File: config.mk
export PLATFORM = ihp-sg13g2
export DESIGN_NAME = watch_timekeeper
export DESIGN_NICKNAME = d
export VERILOG_FILES = /design/src/rtl/watch_pkg.sv /design/src/rtl/sync_edge_detect.sv /design/src/rtl/watch_timekeeper.sv
export SDC_FILE = /design/constraint.sdc
export NUM_CORES = 1
export LEC_CHECK = 0
export BUFFER_PORTS_ARGS = -buffer_cell sg13g2_buf_4
export CORE_ASPECT_RATIO = 0.9
export CORE_UTILIZATION = 50
export CTS_CLUSTER_DIAMETER = 60
export CTS_CLUSTER_SIZE = 6
export DETAILED_ROUTE_END_ITERATION = 8
export HOLD_SLACK_MARGIN = 0.1
export PLACE_DENSITY = 0.73
export SLEW_MARGIN = 20
export SYNTH_ARGS = -nofsm -noshare
export SYNTH_HDL_FRONTEND = slang
export SYNTH_SLANG_ARGS = --single-unit
export TNS_END_PERCENT = 20
File: constraint.sdc
create_clock -name clk -period 1.55 [get_ports clk]
set_clock_uncertainty 0.05 [all_clocks]
set_input_delay 0.0775 -clock clk [delete_from_list [all_inputs] [get_ports clk]]
set_output_delay 0.0775 -clock clk [all_outputs]
set_load 0.1 [all_outputs]
File: src/rtl/watch_pkg.sv
// Shared constants, field widths, set_sel encodings and FSM state type
// for the watch timekeeping slice.
package watch_pkg;

  localparam int SEC_W = 6;
  localparam int MIN_W = 6;
  localparam int HR_W  = 5;

  localparam logic [SEC_W-1:0] SEC_MAX = 6'd59;
  localparam logic [MIN_W-1:0] MIN_MAX = 6'd59;

  typedef enum logic [1:0] {
    SEL_SEC  = 2'b00,
    SEL_MIN  = 2'b01,
    SEL_HR   = 2'b10,
    SEL_NONE = 2'b11
  } sel_e;

  typedef enum logic {
    ST_RUN = 1'b0,
    ST_SET = 1'b1
  } state_e;

endpackage

File: src/rtl/sync_edge_detect.sv
// Two-flop synchroniser for an asynchronous level, followed by a delay flop
// that turns each rising edge into a single one-clk strobe.
module sync_edge_detect (
  input  logic clk,
  input  logic rst_n,
  input  logic async_in,
  output logic rise_pulse
);

  logic sync_p0;
  logic sync_p1;
  logic sync_p2;

  always_ff @(posedge clk or negedge rst_n) begin
    if (!rst_n) begin
      sync_p0 <= 1'b0;
      sync_p1 <= 1'b0;
      sync_p2 <= 1'b0;
    end else begin
      sync_p0 <= async_in;
      sync_p1 <= sync_p0;
      sync_p2 <= sync_p1;
    end
  end

  assign rise_pulse = sync_p1 & ~sync_p2;

endmodule

File: src/rtl/watch_timekeeper.sv
// Hours:minutes:seconds keeper driven by the divided watch clock, with a
// SET mode that lets the user bump one field at a time without carries.
module watch_timekeeper
  import watch_pkg::*;
#(
  parameter int TICKS_PER_SEC = 1,
  parameter int HOUR_MAX      = 23
) (
  input  logic             clk,
  input  logic             rst_n,
  input  logic             tick_in,
  input  logic             set_en,
  input  logic [1:0]       set_sel,
  input  logic             inc_btn,
  output logic [SEC_W-1:0] sec,
  output logic [MIN_W-1:0] min,
  output logic [HR_W-1:0]  hr,
  output logic             sec_pulse,
  output logic             day_pulse
);

  localparam int              PRE_W    = 10;
  localparam logic [PRE_W-1:0] PRE_LAST = PRE_W'(TICKS_PER_SEC - 1);
  localparam logic [HR_W-1:0]  HR_LAST  = HR_W'(HOUR_MAX);

  function automatic logic [5:0] inc_wrap6(input logic [5:0] v, input logic [5:0] last);
    return (v == last) ? 6'd0 : v + 6'd1;
  endfunction

  function automatic logic [4:0] inc_wrap5(input logic [4:0] v, input logic [4:0] last);
    return (v == last) ? 5'd0 : v + 5'd1;
  endfunction

  logic tick_rise;
  logic inc_rise;
  logic set_p0;
  logic set_p1;

  sync_edge_detect u_tick_sync (
    .clk        (clk),
    .rst_n      (rst_n),
    .async_in   (tick_in),
    .rise_pulse (tick_rise)
  );

  sync_edge_detect u_inc_sync (
    .clk        (clk),
    .rst_n      (rst_n),
    .async_in   (inc_btn),
    .rise_pulse (inc_rise)
  );

  always_ff @(posedge clk or negedge rst_n) begin
    if (!rst_n) begin
      set_p0 <= 1'b0;
      set_p1 <= 1'b0;
    end else begin
      set_p0 <= set_en;
      set_p1 <= set_p0;
    end
  end

  state_e state;
  state_e state_nxt;
  logic   run_go;
  logic   set_go;

  always_ff @(posedge clk or negedge rst_n) begin
    if (!rst_n) state <= ST_RUN;
    else        state <= state_nxt;
  end

  always_comb begin
    state_nxt = set_p1 ? ST_SET : ST_RUN;
  end

  // Strobes arriving in a transition cycle belong to neither mode and are dropped.
  always_comb begin
    run_go = (state == ST_RUN) && (state_nxt == ST_RUN);
    set_go = (state == ST_SET) && (state_nxt == ST_SET);
  end

  logic [PRE_W-1:0] presc;
  logic             tick_go;
  logic             sec_due;

  assign tick_go = run_go & tick_rise;
  assign sec_due = tick_go && (presc == PRE_LAST);

  always_ff @(posedge clk or negedge rst_n) begin
    if (!rst_n)        presc <= '0;
    else if (!run_go)  presc <= '0;
    else if (tick_go)  presc <= sec_due ? '0 : presc + 1'b1;
  end

  // Full sec->min->hr ripple resolves on a single edge.
  always_ff @(posedge clk or negedge rst_n) begin
    if (!rst_n) begin
      sec       <= '0;
      min       <= '0;
      hr        <= '0;
      sec_pulse <= 1'b0;
      day_pulse <= 1'b0;
    end else begin
      sec_pulse <= 1'b0;
      day_pulse <= 1'b0;
      if (sec_due) begin
        sec_pulse <= 1'b1;
        sec       <= inc_wrap6(sec, SEC_MAX);
        if (sec == SEC_MAX) begin
          min <= inc_wrap6(min, MIN_MAX);
          if (min == MIN_MAX) begin
            hr <= inc_wrap5(hr, HR_LAST);
            if (hr == HR_LAST) day_pulse <= 1'b1;
          end
        end
      end else if (set_go && inc_rise) begin
        case (sel_e'(set_sel))
          SEL_SEC:  sec <= inc_wrap6(sec, SEC_MAX);
          SEL_MIN:  min <= inc_wrap6(min, MIN_MAX);
          SEL_HR:   hr  <= inc_wrap5(hr, HR_LAST);
          default:  ;
        endcase
      end
    end
  end

endmodule

# ---- Yosys cells after proc, flatten, opt, wreduce, memory -nomap -nowiden
# Cells that the tools add are included.
dict set report op_classes {
  add_sub_neg 4
  mux 24
  eq_ne 8
  reduce_logical 13
  bitwise_logic 7
}
# cell count
set op_table {}
lappend op_table {{2-to-1 mux 6 bit} 9}
lappend op_table {{2-to-1 mux 10 bit} 3}
lappend op_table {{2-to-1 mux 5 bit} 6}
lappend op_table {{adder 6 x 1 -> 6 bit (second input constant)} 2}
lappend op_table {{== test 6 bit (second input constant)} 2}
lappend op_table {{adder 10 x 1 -> 10 bit (second input constant)} 1}
lappend op_table {{logical NOT 10 bit} 1}
lappend op_table {{nonzero test 2 bit} 4}
lappend op_table {{2-to-1 mux 1 bit} 6}
lappend op_table {{!= test 2 x 1 -> 1 bit (second input constant)} 3}
lappend op_table {{adder 5 x 1 -> 5 bit (second input constant)} 1}
lappend op_table {{== test 5 bit (second input constant)} 1}
lappend op_table {{logical AND 1 bit} 4}
lappend op_table {{NOT 1 bit} 4}
lappend op_table {{AND reduction 4 bit} 1}
lappend op_table {{AND 1 bit} 3}
lappend op_table {{AND reduction 3 bit} 1}
lappend op_table {{== test 2 x 1 -> 1 bit (second input constant)} 1}
lappend op_table {{== test 2 bit (second input constant)} 1}
lappend op_table {{logical NOT 2 bit} 1}
lappend op_table {{AND reduction 2 bit} 1}
dict set report word_totals {
  elab_cells 71
  regBits 38
}

# ---- Longest topological paths before layout
# Gate-level depths: netlist of run 1.
dict set report logic_depth {
  depth_word 8
  depth_mapped 7
  depth_no_buf 6
}

# ---- Cells and area by module
# A second synthesis of run 1 with hierarchy kept.
dict set report unflattened {
  cells_unflattened 177
  area_unflattened_um2 3303.9
}
# module cells_each seq_area_each_um2 n_inst area_each_um2
set by_module_without_submodules {}
lappend by_module_without_submodules {watch_timekeeper 169 1567.6 1 2984.6}
lappend by_module_without_submodules {sync_edge_detect 4 147.0 2 159.7}

# ---- Worst setup path before layout of run 1
# OpenSTA, ideal clock, no wires.
dict set report synth_path {
  path_kind {register -> register}
  startpoint {register sec[3]}
  endpoint {register hr[2]}
  stages_incl_launch_ff 6
  t_arrival_ns 1.296
  synth_period_minus_slack_ns 1.483
  path_buffers 0
  setup_time_ns 0.138
  path_slack_ns 0.067
  path_cell_list {dfrbpq_1 nand3_1 nor4_2 a21oi_1 nand3b_1 xnor2_1}
}
dict set report synth_via {
  elab_chain_cells 3
}
# item line_no
set synth_lines {}
lappend synth_lines {{from (decl)} watch_timekeeper.sv:15} ;# output logic [SEC_W-1:0] sec,
lappend synth_lines {{from (signal assigned)} watch_timekeeper.sv:109} ;# sec <= inc_wrap6(sec, SEC_MAX);
lappend synth_lines {{from (signal assigned)} watch_timekeeper.sv:119} ;# SEL_SEC: sec <= inc_wrap6(sec, SEC_MAX);
lappend synth_lines {{== test 6 bit} watch_timekeeper.sv:110} ;# if (sec == SEC_MAX) begin
lappend synth_lines {{!= test 2 x 1 -> 1 bit (no source line)} -}
lappend synth_lines {{AND reduction 4 bit (no source line)} -}
lappend synth_lines {{to (signal assigned)} watch_timekeeper.sv:113} ;# hr <= inc_wrap5(hr, HR_LAST);
lappend synth_lines {{to (signal assigned)} watch_timekeeper.sv:121} ;# SEL_HR: hr <= inc_wrap5(hr, HR_LAST);
lappend synth_lines {{to (decl)} watch_timekeeper.sv:17} ;# output logic [HR_W-1:0] hr,
# Every way passes these cells.
# A chain may end at the register's enable or synchronous reset.

# ---- Worst setup path in the final report of run 1
dict set report layout_path {
  startpoint {register presc[0]}
  endpoint {register min[5]}
}
dict set report layout_via {
  elab_chain_cells 4
  elab_cells_between_ends 7
}
# item line_no
set layout_lines {}
lappend layout_lines {{from (decl)} watch_timekeeper.sv:83} ;# logic [PRE_W-1:0] presc;
lappend layout_lines {{from (signal assigned)} watch_timekeeper.sv:93} ;# else if (tick_go) presc <= sec_due ? '0 : presc + 1'b1;
lappend layout_lines {{logical NOT 10 bit *} watch_timekeeper.sv:88} ;# assign sec_due = tick_go && (presc == PRE_LAST);
lappend layout_lines {{logical AND 1 bit *} watch_timekeeper.sv:88}
lappend layout_lines {{via sec_due} watch_timekeeper.sv:85} ;# logic sec_due;
lappend layout_lines {{!= test 2 x 1 -> 1 bit (no source line) or nonzero test 2 bit (tied branches)} -}
lappend layout_lines {{AND reduction 3 bit (no source line)} -}
lappend layout_lines {{to (signal assigned)} watch_timekeeper.sv:111} ;# min <= inc_wrap6(min, MIN_MAX);
lappend layout_lines {{to (signal assigned)} watch_timekeeper.sv:120} ;# SEL_MIN: min <= inc_wrap6(min, MIN_MAX);
lappend layout_lines {{to (decl)} watch_timekeeper.sv:16} ;# output logic [MIN_W-1:0] min,
# Mark *: on every way through the listed nets, which the timed path passes. The rest lies on a longest branch.

==> results.sh, run 1 <==
export IMPL_cp_max_fo=7
export IMPL_cpMostUsedCell="nand4_1"
export IMPL_drt_iter0_drc=49
export IMPL_grt_max_degree=9
export IMPL_layout_min_cycle_time_ns=1.315
export IMPL_die_area_sq_mm=0.01297
export IMPL_ys_warn_count=1
export IMPL_placed_cells=185
export IMPL_cts_tree="done"
export IMPL_rows=19
export IMPL_metal4WireLength_microns=33
export IMPL_diodes=0
export IMPL_nNetsFinal=207
export IMPL_cp_slowest_cell="dfrbpq_1"
export IMPL_power_density_mw_per_mm2=717.1
export IMPL_crit_type="reg2reg"
export IMPL_fmax_mhz=760.7
export IMPL_cts_buffer_depth=2
export IMPL_antenna_found_initial=0
export IMPL_path_cells="nor4_2 -> nand4_1 -> buf_1 -> inv_8 -> a21o_2 -> nand4_1 -> mux2_1"
export IMPL_area_delta_synth_final_pct=19.31
export IMPL_arrival_ns=1.37
export IMPL_peakVddDrop_mv=6.287
export IMPL_min_period_over_period_pct=84.81
export IMPL_postSynthAreaPerCell_sq_um=20.06
export IMPL_num_vias=1185
export IMPL_slew_violations=0
export IMPL_fp_coreArea_sq_mm=0.005929
export IMPL_tns_ns=0
export IMPL_cts_root_buf="buf_4"
export IMPL_grt_pass1_wl_mm=7.776
export IMPL_metal3_length_mm=1.965
export IMPL_cp_data_required_time_ns=1.60
export IMPL_overflow=0
export IMPL_grt_pass1_vias=1240
export IMPL_clk_latency_ns=0.22
export IMPL_layoutNonFillerInstCount=200
export IMPL_cts_sinks=38
export IMPL_endpoint_kind="flop"
export IMPL_start_util_pct=52.45
export IMPL_n_tap_cell=0
export IMPL_layout_commonest_cell="dfrbpq_1"
export IMPL_gr_usage_all_layers_pct=5.574
export IMPL_rsz0062_at_grt="no"
export IMPL_drtPass1Iterations=4
export IMPL_route_detailed_drc=0
export IMPL_worst_pin_slew_ns=0.2770
export IMPL_startpoint_type="flop"
export IMPL_p_leak_nw=164.5
export IMPL_synth_seq_cells=38
export IMPL_cp_slowest_stage_delay_ns=0.21
export IMPL_cap_viol_max_count=0
export IMPL_mostFrequentLayoutCells="dfrbpq_1 (38), buf_4 (34), nor2_1 (13)"
export IMPL_die_x_microns=118.1
export IMPL_io_buffer_count=25
export IMPL_drv_fanout=0
export IMPL_status="completed"
export IMPL_critPathTopFamily="simple AND/OR/NAND/NOR gates"
export IMPL_pin_count=26
export IMPL_drive_above_1_share_pct=21.00
export IMPL_cts_setup_buffers=0
export IMPL_wl_per_cell_microns=23.54
export IMPL_ys_seq_area_share_pct=59.86
export IMPL_hold_path_class="reg2reg"
export IMPL_cts_buffers=9
export IMPL_setup_viol=0
export IMPL_vias_per_cell=5.925
export IMPL_htree_levels=3
export IMPL_dp_hpwl_mm=3.586
export IMPL_antenna_left=0
export IMPL_synth_cell_types=26
export IMPL_hold_viol_final=0
export IMPL_crit_buf_inv=2
export IMPL_clk_pin_slew_worst_paths_ns=0.04
export IMPL_synthesis_area_sq_mm=0.003110
export IMPL_drt_wl_total_mm=4.708
export IMPL_relSlewSlack_pct=88.95
export IMPL_synth_cells=155
export IMPL_fp_dieH_microns=109.8
export IMPL_metal2_length_mm=2.709
export IMPL_nFillCells=281
export IMPL_synth_nets=162
export IMPL_gp_routability_congestion=0.4565
[cell families (layout without fill, tap and decap cells)]
kind of cell	Yosys count	count (layout)	synth area share [%]
XOR/XNOR	15	15	7.001
buffers and inverters	6	51	1.809
AO/OA/AOI/OAI	21	21	6.534
flip-flops	38	38	59.86
multiplexers	5	5	2.917
AND/OR/NAND/NOR	70	70	21.88
[metal layers]
metal | global-route usage, % | share of wire, %
Metal5 | 0 | 0
Metal4 | 0 | 0.70
Metal3 | 8.248 | 42
Metal2 | 14.87 | 58
[Yosys cell counts]
library cell  instances  share of area (%)
nor2b_2               1               0.41
mux2_1                5                2.9
or2_1                 2               0.58
nor2b_1               4                1.2
inv_1                 3               0.53
a21o_1                2               0.82
inv_8                 1               0.58
o21ai_1              10                2.9
xor2_1                7                3.3
nor3_1                2               0.58
nand4_1               5                1.8
nor2_1               13                3.0
buf_1                 1               0.23
nand3b_1              5                2.0
dfrbpq_1             38                 60
nor4_2                4                2.8
a21oi_1               8                2.3
nor4_1                2               0.70
and2_1                2               0.58
nand3_1               8                2.3
a21o_2                1               0.47
or4_1                 1               0.47
buf_4                 1               0.47
nand2_1              12                2.8
xnor2_1               8                3.7
nand2b_1              9                2.6
[worst reg2reg max path: stages (launching register included)]
cell,delay [ns]
dfrbpq_1,0.21
nor4_2,0.15
nand4_1,0.13
buf_1,0.19
inv_8,0.05
a21o_2,0.12
nand4_1,0.13
mux2_1,0.16
[registers in the layout, indices dropped and copies added (netlist names)]
name / cells
u_inc_sync.sync_p1: 1
sec: 6
hr: 5
u_tick_sync.sync_p2: 1
state: 1
u_inc_sync.sync_p0: 1
sec_pulse: 1
set_p1: 1
min: 6
u_inc_sync.sync_p2: 1
presc: 10
u_tick_sync.sync_p0: 1
day_pulse: 1
set_p0: 1
u_tick_sync.sync_p1: 1
[where the power goes]
| part | switching (mW) | internal, mW |
|---|---|---|
| logic | 0.470 | 0.189 |
| registers | 0.100 | 1.47 |
| clock network | 0.212 | 0.216 |
| total | 0.781 | 1.88 |
[worst paths after layout]
check                                   start            endpoint  slack, ns  cells past startpoint
max                                  presc[0]              min[5]       0.24                      7
max in group asynchronous               rst_n            presc[5]       0.63                      4
min                        u_inc_sync.sync_p0  u_inc_sync.sync_p1       0.15                      0
min reg2reg                u_inc_sync.sync_p0  u_inc_sync.sync_p1       0.15                      0
min in group asynchronous               rst_n              sec[3]       0.38                      2
max reg2reg                          presc[0]              min[5]       0.24                      7
[cell type report]
cell class                 count  area [sq um]  area share, %
sequential                    38          1862          50.17
multi-input combinational    111          1192          32.13
timing repair buffer          36         480.8          12.96
clock buffer                   9         130.6          3.521
inverter                       4         34.47         0.9291
clock inverter                 2         10.89         0.2934
[through the flow]
step	hold WS [ns]	power (mW)	cell area (sq um)	util (%)	worst slack, ns
4_1_cts	0.1492	2.681	3710	62.58	0.2431
5_1_grt	0.1533	2.758	3710	62.58	0.1040
2_1_floorplan	0.05973	2.046	3110	-	0.06661
3_5_place_dp	0.1199	2.245	3504	59.09	0.2618
6_report	0.1468	2.661	3710	62.58	0.2354
3_3_place_gp	0.1200	2.231	3504	59.09	0.2858
[what timing repair did]
action / in CTS / in global routing
gates resized for setup: 0 / 0
endpoints found under the setup margin: 0 / 0
hold buffers: 4 / 0
endpoints found under the hold margin: 7 / 0
Power figures use the tool's default switching activity.
==> inputs of run 2 (changes only) <==
ABC_AREA = 1   (was default)
PLACE_DENSITY = 0.76   (was 0.73)
clock period = 1.2 ns   (was 1.55 ns; I/O delays follow)
==> run 2 against run 1 <==
  * Combinational power grew 20%
  * Sequential power up 27%
  * Setup slack got worse by 0.19 ns
  * Worst hold slack got worse by 0.0066 ns
  * Sequential share of layout area down 4.3 points
  * Largest cell class unchanged
  * Synthesized area rose by 4.3%
  * Critical path type unchanged
  * Routed wire length grew 8.7%
  * Final area increased by 11%
==> results.sh, run 2 <==
export IMPL_status="completed"
export IMPL_cts_root_buf="buf_4"
export IMPL_relSlewSlack_pct=88.95
export IMPL_gr_usage_all_layers_pct=5.662
export IMPL_fmax_mhz=864.7
export IMPL_hold_ws_ns=0.1403
export IMPL_crit_start="set_p1"
export IMPL_cts_sinks=38
export IMPL_timing_rr_start="set_p1"
export IMPL_drv_fanout=0
export IMPL_cts_buffers=9
export IMPL_cp_slowest_stage_delay_ns=0.20
export IMPL_htree_levels=3
export IMPL_hold_path_class="reg2reg"
export IMPL_crit_type="reg2reg"
export IMPL_cp_max_fo=6
export IMPL_fp_dieH_microns=111.4
export IMPL_layout_commonest_cell="buf_4"
export IMPL_reg_top3="presc (10), min (6), sec (6)"
export IMPL_power_density_mw_per_mm2=827.5
export IMPL_overflow=0
export IMPL_cp_data_required_time_ns=1.26
export IMPL_antenna_found_initial=0
export IMPL_cts_tree="done"
export IMPL_routed_top_layer="Metal4"
export IMPL_startpoint_type="flop"
export IMPL_ys_warn_count=1
export IMPL_vias_per_cell=5.276
export IMPL_hold_depth=0
export IMPL_synth_top_area_share_pct=57.42
export IMPL_grt_max_degree=9
export IMPL_slew_violations=0
export IMPL_cap_viol_max_count=0
export IMPL_grt_pass1_wl_mm=8.294
export IMPL_peakVddDrop_mv=10.39
export IMPL_top_register="presc"
export IMPL_pre_cts_ws_ns=0.04466
export IMPL_metal4WireLength_microns=105
export IMPL_tns_ns=0
export IMPL_timing_rr_end="hr[3]"
export IMPL_wl_per_cell_microns=18.61
export IMPL_path_cells="inv_4 -> nand2_2 -> nor2_2 -> nand2_2 -> nor2_2 -> nand3_1 -> nand2_2 -> nand2_2 -> nand2_1 -> nand2_1"
export IMPL_clk_latency_ns=0.23
export IMPL_grt_pass1_vias=1431
export IMPL_hold_start="u_inc_sync.sync_p0"
export IMPL_ys_seq_area_share_pct=57.42
export IMPL_worst_pin_slew_ns=0.2770
export IMPL_postSynthAreaPerCell_sq_um=15.97
export IMPL_hold_viol_final=0
export IMPL_drt_wl_total_mm=5.118
export IMPL_drtPass1Iterations=4
export IMPL_hold_end="u_inc_sync.sync_p1"
export IMPL_cpMostUsedCell="nand2_2"
export IMPL_pin_count=26
export IMPL_die_x_microns=119.9
export IMPL_rsz0062_at_grt="yes"
export IMPL_fp_coreArea_sq_mm=0.006067
export IMPL_arrival_ns=1.21
export IMPL_synth_cell_types=22
export IMPL_metal3_length_mm=2.114
export IMPL_synthesis_area_sq_mm=0.003242
export IMPL_ys_flop_type="dfrbpq_1"
export IMPL_synth_nets=210
export IMPL_synth_common_cells="dfrbpq_1 (38), nand2_1 (33), inv_1 (29), nand3_1 (18), nor2_1 (18)"
export IMPL_layout_min_cycle_time_ns=1.157
export IMPL_nNetsFinal=277
export IMPL_diodes=0
export IMPL_metal2_length_mm=2.898
export IMPL_ff2ff_setup_slack_ns=0.04
export IMPL_largest_register_ffs=10
export IMPL_mostFrequentLayoutCells="buf_4 (34), inv_1 (30), buf_1 (30)"
export IMPL_dp_hpwl_mm=3.876
export IMPL_die_area_sq_mm=0.01335
export IMPL_final_area_sq_mm=0.004106
export IMPL_final_core_util_pct=67.67
export IMPL_rows=19
export IMPL_synth_most_common_cell="dfrbpq_1"
export IMPL_synth_largest_area_cell="dfrbpq_1"
export IMPL_area_delta_synth_final_pct=26.64
export IMPL_min_period_over_period_pct=96.38
export IMPL_synth_seq_cells=38
export IMPL_final_setup_worst_slack_ns=0.04347
export IMPL_io_buffer_count=25
export IMPL_gp_routability_congestion=0.4734
export IMPL_n_tap_cell=0
export IMPL_r2r_cells=10
export IMPL_cts_buffer_depth=2
export IMPL_placed_cell_area_sq_mm=0.003761
export IMPL_antenna_left=0
export IMPL_p_leak_nw=148.8
export IMPL_start_util_pct=53.44
export IMPL_endpoint_kind="flop"
export IMPL_num_vias=1451
export IMPL_synth_area_leaders="dfrbpq_1 (57%), nand2_1 (7.4%), nand3_1 (5.0%)"
export IMPL_drive_above_1_share_pct=25.45
export IMPL_cp_slowest_cell="dfrbpq_2"
export IMPL_clk_pin_slew_worst_paths_ns=0.04
export IMPL_synth_cells=203
export IMPL_route_detailed_drc=0
export IMPL_drt_iter0_drc=34
export IMPL_setup_viol=0
[run 2: cell types whose count changed after synthesis, sizes merged, moves of 3 or more]
cell / previous run / this run
inv: 4 / 33
nand2: 12 / 40
nand3: 8 / 18
nand2b: 9 / 0
nor2: 13 / 20
nor3: 2 / 9
mux2: 5 / 0
nor4: 6 / 1
o21ai: 10 / 15
nand4: 5 / 1
xnor2: 8 / 4
xor2: 7 / 3
a21o: 3 / 0
[run 2: how the worst max path moves through the flow]
stage	end	slack, ns
floorplan	hr[4]	-0.04
global placement	min[4]	0.07
detailed placement	hr[4]	0.04
CTS	hr[4]	0.03
global route	hr[3]	-0.09
finish	hr[3]	0.04
[run 2: area by class of cell]
class	instances	area [sq um]
flip-flops and latches	38	1885
clock inverters	2	10.89
clock buffers	14	166.9
inverters	33	196.0
multi-input cells	132	1212
fillers	300	1961
repair buffers	56	635.0
[run 2: worst max-delay path, delay by kind of cell (launching register included)]
| family | cells | cell delay (ns) |
|---|---|---|
| flip-flops | 1 | 0.20 |
| buffers and inverters | 1 | 0.03 |
| AND/OR/NAND/NOR | 9 | 0.77 |
[run 2: metal layers]
layer,track usage (%),up-vias
Metal1,-,820
Metal2,13.81,613
Metal3,9.319,18
Metal4,0,0
Metal5,0,-
[run 2: cells by family (layout without fill, tap and decap cells)]
kind of cell / after synthesis / after routing / synth area share [%]
flip-flops: 38 / 38 / 57.42
XOR/XNOR: 7 / 7 / 3.134
AND/OR/NAND/NOR: 99 / 99 / 26.13
buffers and inverters: 33 / 105 / 5.988
AO/OA/AOI/OAI: 26 / 26 / 7.330
[run 2: power by group]
group | internal [mW] | total (mW) | switching (mW)
clock network | 0.326 | 0.617 | 0.291
registers | 1.90 | 1.99 | 0.0909
logic | 0.223 | 0.791 | 0.568
[run 2: per-stage QoR]
| stage | power, mW | instances |
|---|---|---|
| 3_3_place_gp | 2.780 | 246 |
| 4_1_cts | 3.416 | 267 |
| 3_5_place_dp | 2.787 | 246 |
| 5_1_grt | 3.516 | 275 |
| 6_report | 3.398 | 275 |
| 2_1_floorplan | 2.549 | 203 |
[run 2: repair_timing]
action,in CTS,in global routing
resized for setup,0,9
setup buffers,0,8
endpoints found under the setup margin,0,11
endpoints found under the hold margin,6,0
hold buffers,5,0
==> inputs of run 3 (changes only) <==
CORE_MARGIN = 24   (was default)
==> run 3 against run 2 <==
  * Global-route usage decreased by 1.0 points
  * Largest power group unchanged
  * Sequential share of layout area fell by 0.47 points
  * Clock-buffer cell count decreased by 1
  * Worst hold slack got worse by 0.032 ns
==> results.sh, run 3 (synthesis results as in run 2) <==
export IMPL_dp_hpwl_mm=3.973
export IMPL_power_density_mw_per_mm2=819.6
export IMPL_vias_per_cell=5.269
export IMPL_cts_root_buf="buf_4"
export IMPL_worst_pin_slew_ns=0.2187
export IMPL_hold_viol_final=0
export IMPL_antenna_left=0
export IMPL_start_util_pct=53.44
export IMPL_cts_sinks=38
export IMPL_drtPass1Iterations=4
export IMPL_setup_viol=0
export IMPL_hold_ws_ns=0.1082
export IMPL_nNetsFinal=282
export IMPL_cts_buffer_depth=2
export IMPL_status="completed"
export IMPL_crit_buf_inv=3
export IMPL_mostFrequentLayoutCells="buf_4 (34), buf_1 (31), inv_1 (30), nand2_1 (30), dfrbpq_1 (22)"
export IMPL_area_delta_synth_final_pct=28.32
export IMPL_arrival_ns=1.23
export IMPL_cp_slowest_cell="dfrbpq_2"
export IMPL_critPathTopFamily="simple AND/OR/NAND/NOR gates"
export IMPL_antenna_found_initial=0
export IMPL_rows=19
export IMPL_startpoint_type="flop"
export IMPL_gr_usage_all_layers_pct=4.642
export IMPL_cts_tree="done"
export IMPL_final_setup_worst_slack_ns=0.01333
export IMPL_crit_type="reg2reg"
export IMPL_cp_data_required_time_ns=1.24
export IMPL_overflow=0
export IMPL_rsz0062_at_grt="yes"
export IMPL_peakVddDrop_mv=5.906
export IMPL_io_buffer_count=25
export IMPL_cp_slowest_stage_delay_ns=0.20
export IMPL_htree_levels=3
export IMPL_pin_count=26
export IMPL_min_period_over_period_pct=98.89
export IMPL_fmax_mhz=842.7
export IMPL_totalPowerFinal_mw=3.410
export IMPL_drive_above_1_share_pct=27.60
export IMPL_route_detailed_drc=0
export IMPL_endpoint_kind="flop"
export IMPL_num_vias=1470
export IMPL_n_tap_cell=0
export IMPL_clk_pin_slew_worst_paths_ns=0.04
export IMPL_layout_min_cycle_time_ns=1.187
export IMPL_top_register="presc"
export IMPL_fp_coreArea_sq_mm=0.006067
export IMPL_fp_dieH_microns=124.4
export IMPL_wl_per_cell_microns=18.76
export IMPL_diodes=0
export IMPL_die_area_sq_mm=0.01653
export IMPL_layout_commonest_cell="buf_4"
export IMPL_grt_max_degree=9
export IMPL_pre_cts_ws_ns=0.03508
export IMPL_cpMostUsedCell="nand2_2"
export IMPL_drt_iter0_drc=53
export IMPL_path_cells="inv_4 -> nand2_2 -> nor2_2 -> nand2_2 -> nor2_2 -> buf_2 -> nand2_1 -> nand2_2 -> buf_8 -> nand2_1 -> o21ai_1"
export IMPL_clk_latency_ns=0.23
export IMPL_hold_path_class="in2reg"
export IMPL_p_leak_nw=144.5
export IMPL_relSlewSlack_pct=91.28
export IMPL_cp_max_fo=6
export IMPL_slew_violations=0
export IMPL_grt_pass1_wl_mm=8.539
export IMPL_cts_buffers=9
export IMPL_largest_register_ffs=10
export IMPL_reg_top3="presc (10), min (6), sec (6)"
export IMPL_die_x_microns=132.9
export IMPL_cap_viol_max_count=0
export IMPL_drv_fanout=0
export IMPL_grt_pass1_vias=1533
export IMPL_gp_routability_congestion=0.4656
export IMPL_drt_wl_total_mm=5.233
-- run 3: cell count changes in the layout (fill, tap and decap cells not counted) --
cell           change
nand2_2            -1
dfrbpq_1           -3
dlygate4sd3_1      -1
nor4_1             -1
buf_8              +1
buf_2              +3
dfrbpq_2           +3
nand2_1            +1
nor4_2             +1
buf_1              +1
-- run 3: per-layer routing --
| layer | share of wire, % | global-route usage [%] | vias up | wire [microns] |
|---|---|---|---|---|
| Metal5 | 0 | 0 | - | 0 |
| Metal4 | 0.99 | 0 | 0 | 52 |
| Metal3 | 42 | 7.507 | 8 | 2212 |
| Metal2 | 57 | 11.49 | 633 | 2968 |
| Metal1 | - | - | 829 | - |
-- run 3: area by class of cell --
| cell class | count | area [sq um] |
|---|---|---|
| repair buffers | 61 | 684.0 |
| fillers | 296 | 1907 |
| inverters | 33 | 196.0 |
| clock buffers | 13 | 159.7 |
| clock inverters | 2 | 10.89 |
| multi-input cells | 132 | 1219 |
| flip-flops and latches | 38 | 1891 |
-- run 3: timing repair --
item / in CTS / in global routing
hold buffers: 4 / 0
gates resized for setup: 0 / 16
endpoints found under the hold margin: 5 / 0
setup endpoints to repair: 0 / 20
setup buffers: 0 / 8
-- run 3: tightest hold or removal path, cell delays in order --
cell,delay [ns]
buf_4,0.06
nand3_1,0.06
a21oi_1,0.08
nor2_1,0.06
-- run 3: where the power goes --
part	total (mW)	switching [mW]	internal [mW]
Combinational	0.823	0.590	0.234
Sequential	1.98	0.0777	1.90
Clock	0.609	0.292	0.317
-- run 3: final timing paths --
kind                                  from     end  slack [ns]  depth (start not counted)
worst max-delay path                set_p1  min[3]        0.01                         11
worst min-delay path            set_sel[0]  min[1]        0.11                          4
worst max register to register      set_p1  min[3]        0.01                         11
worst min register to register      set_p0  set_p1        0.14                          0
max in group asynchronous            rst_n  sec[3]        0.45                          3
min in group asynchronous            rst_n   hr[2]        0.36                          2
-- run 3: through the flow --
step	instance area (sq um)	instances	TNS, ns	utilization, %
2_1_floorplan	3266	203	-0.06752	-
3_3_place_gp	3819	252	0	62.95
3_5_place_dp	3819	252	0	62.95
4_1_cts	4055	271	0	66.84
5_1_grt	4160	279	-0.9156	68.57
6_report	4160	279	0	68.57
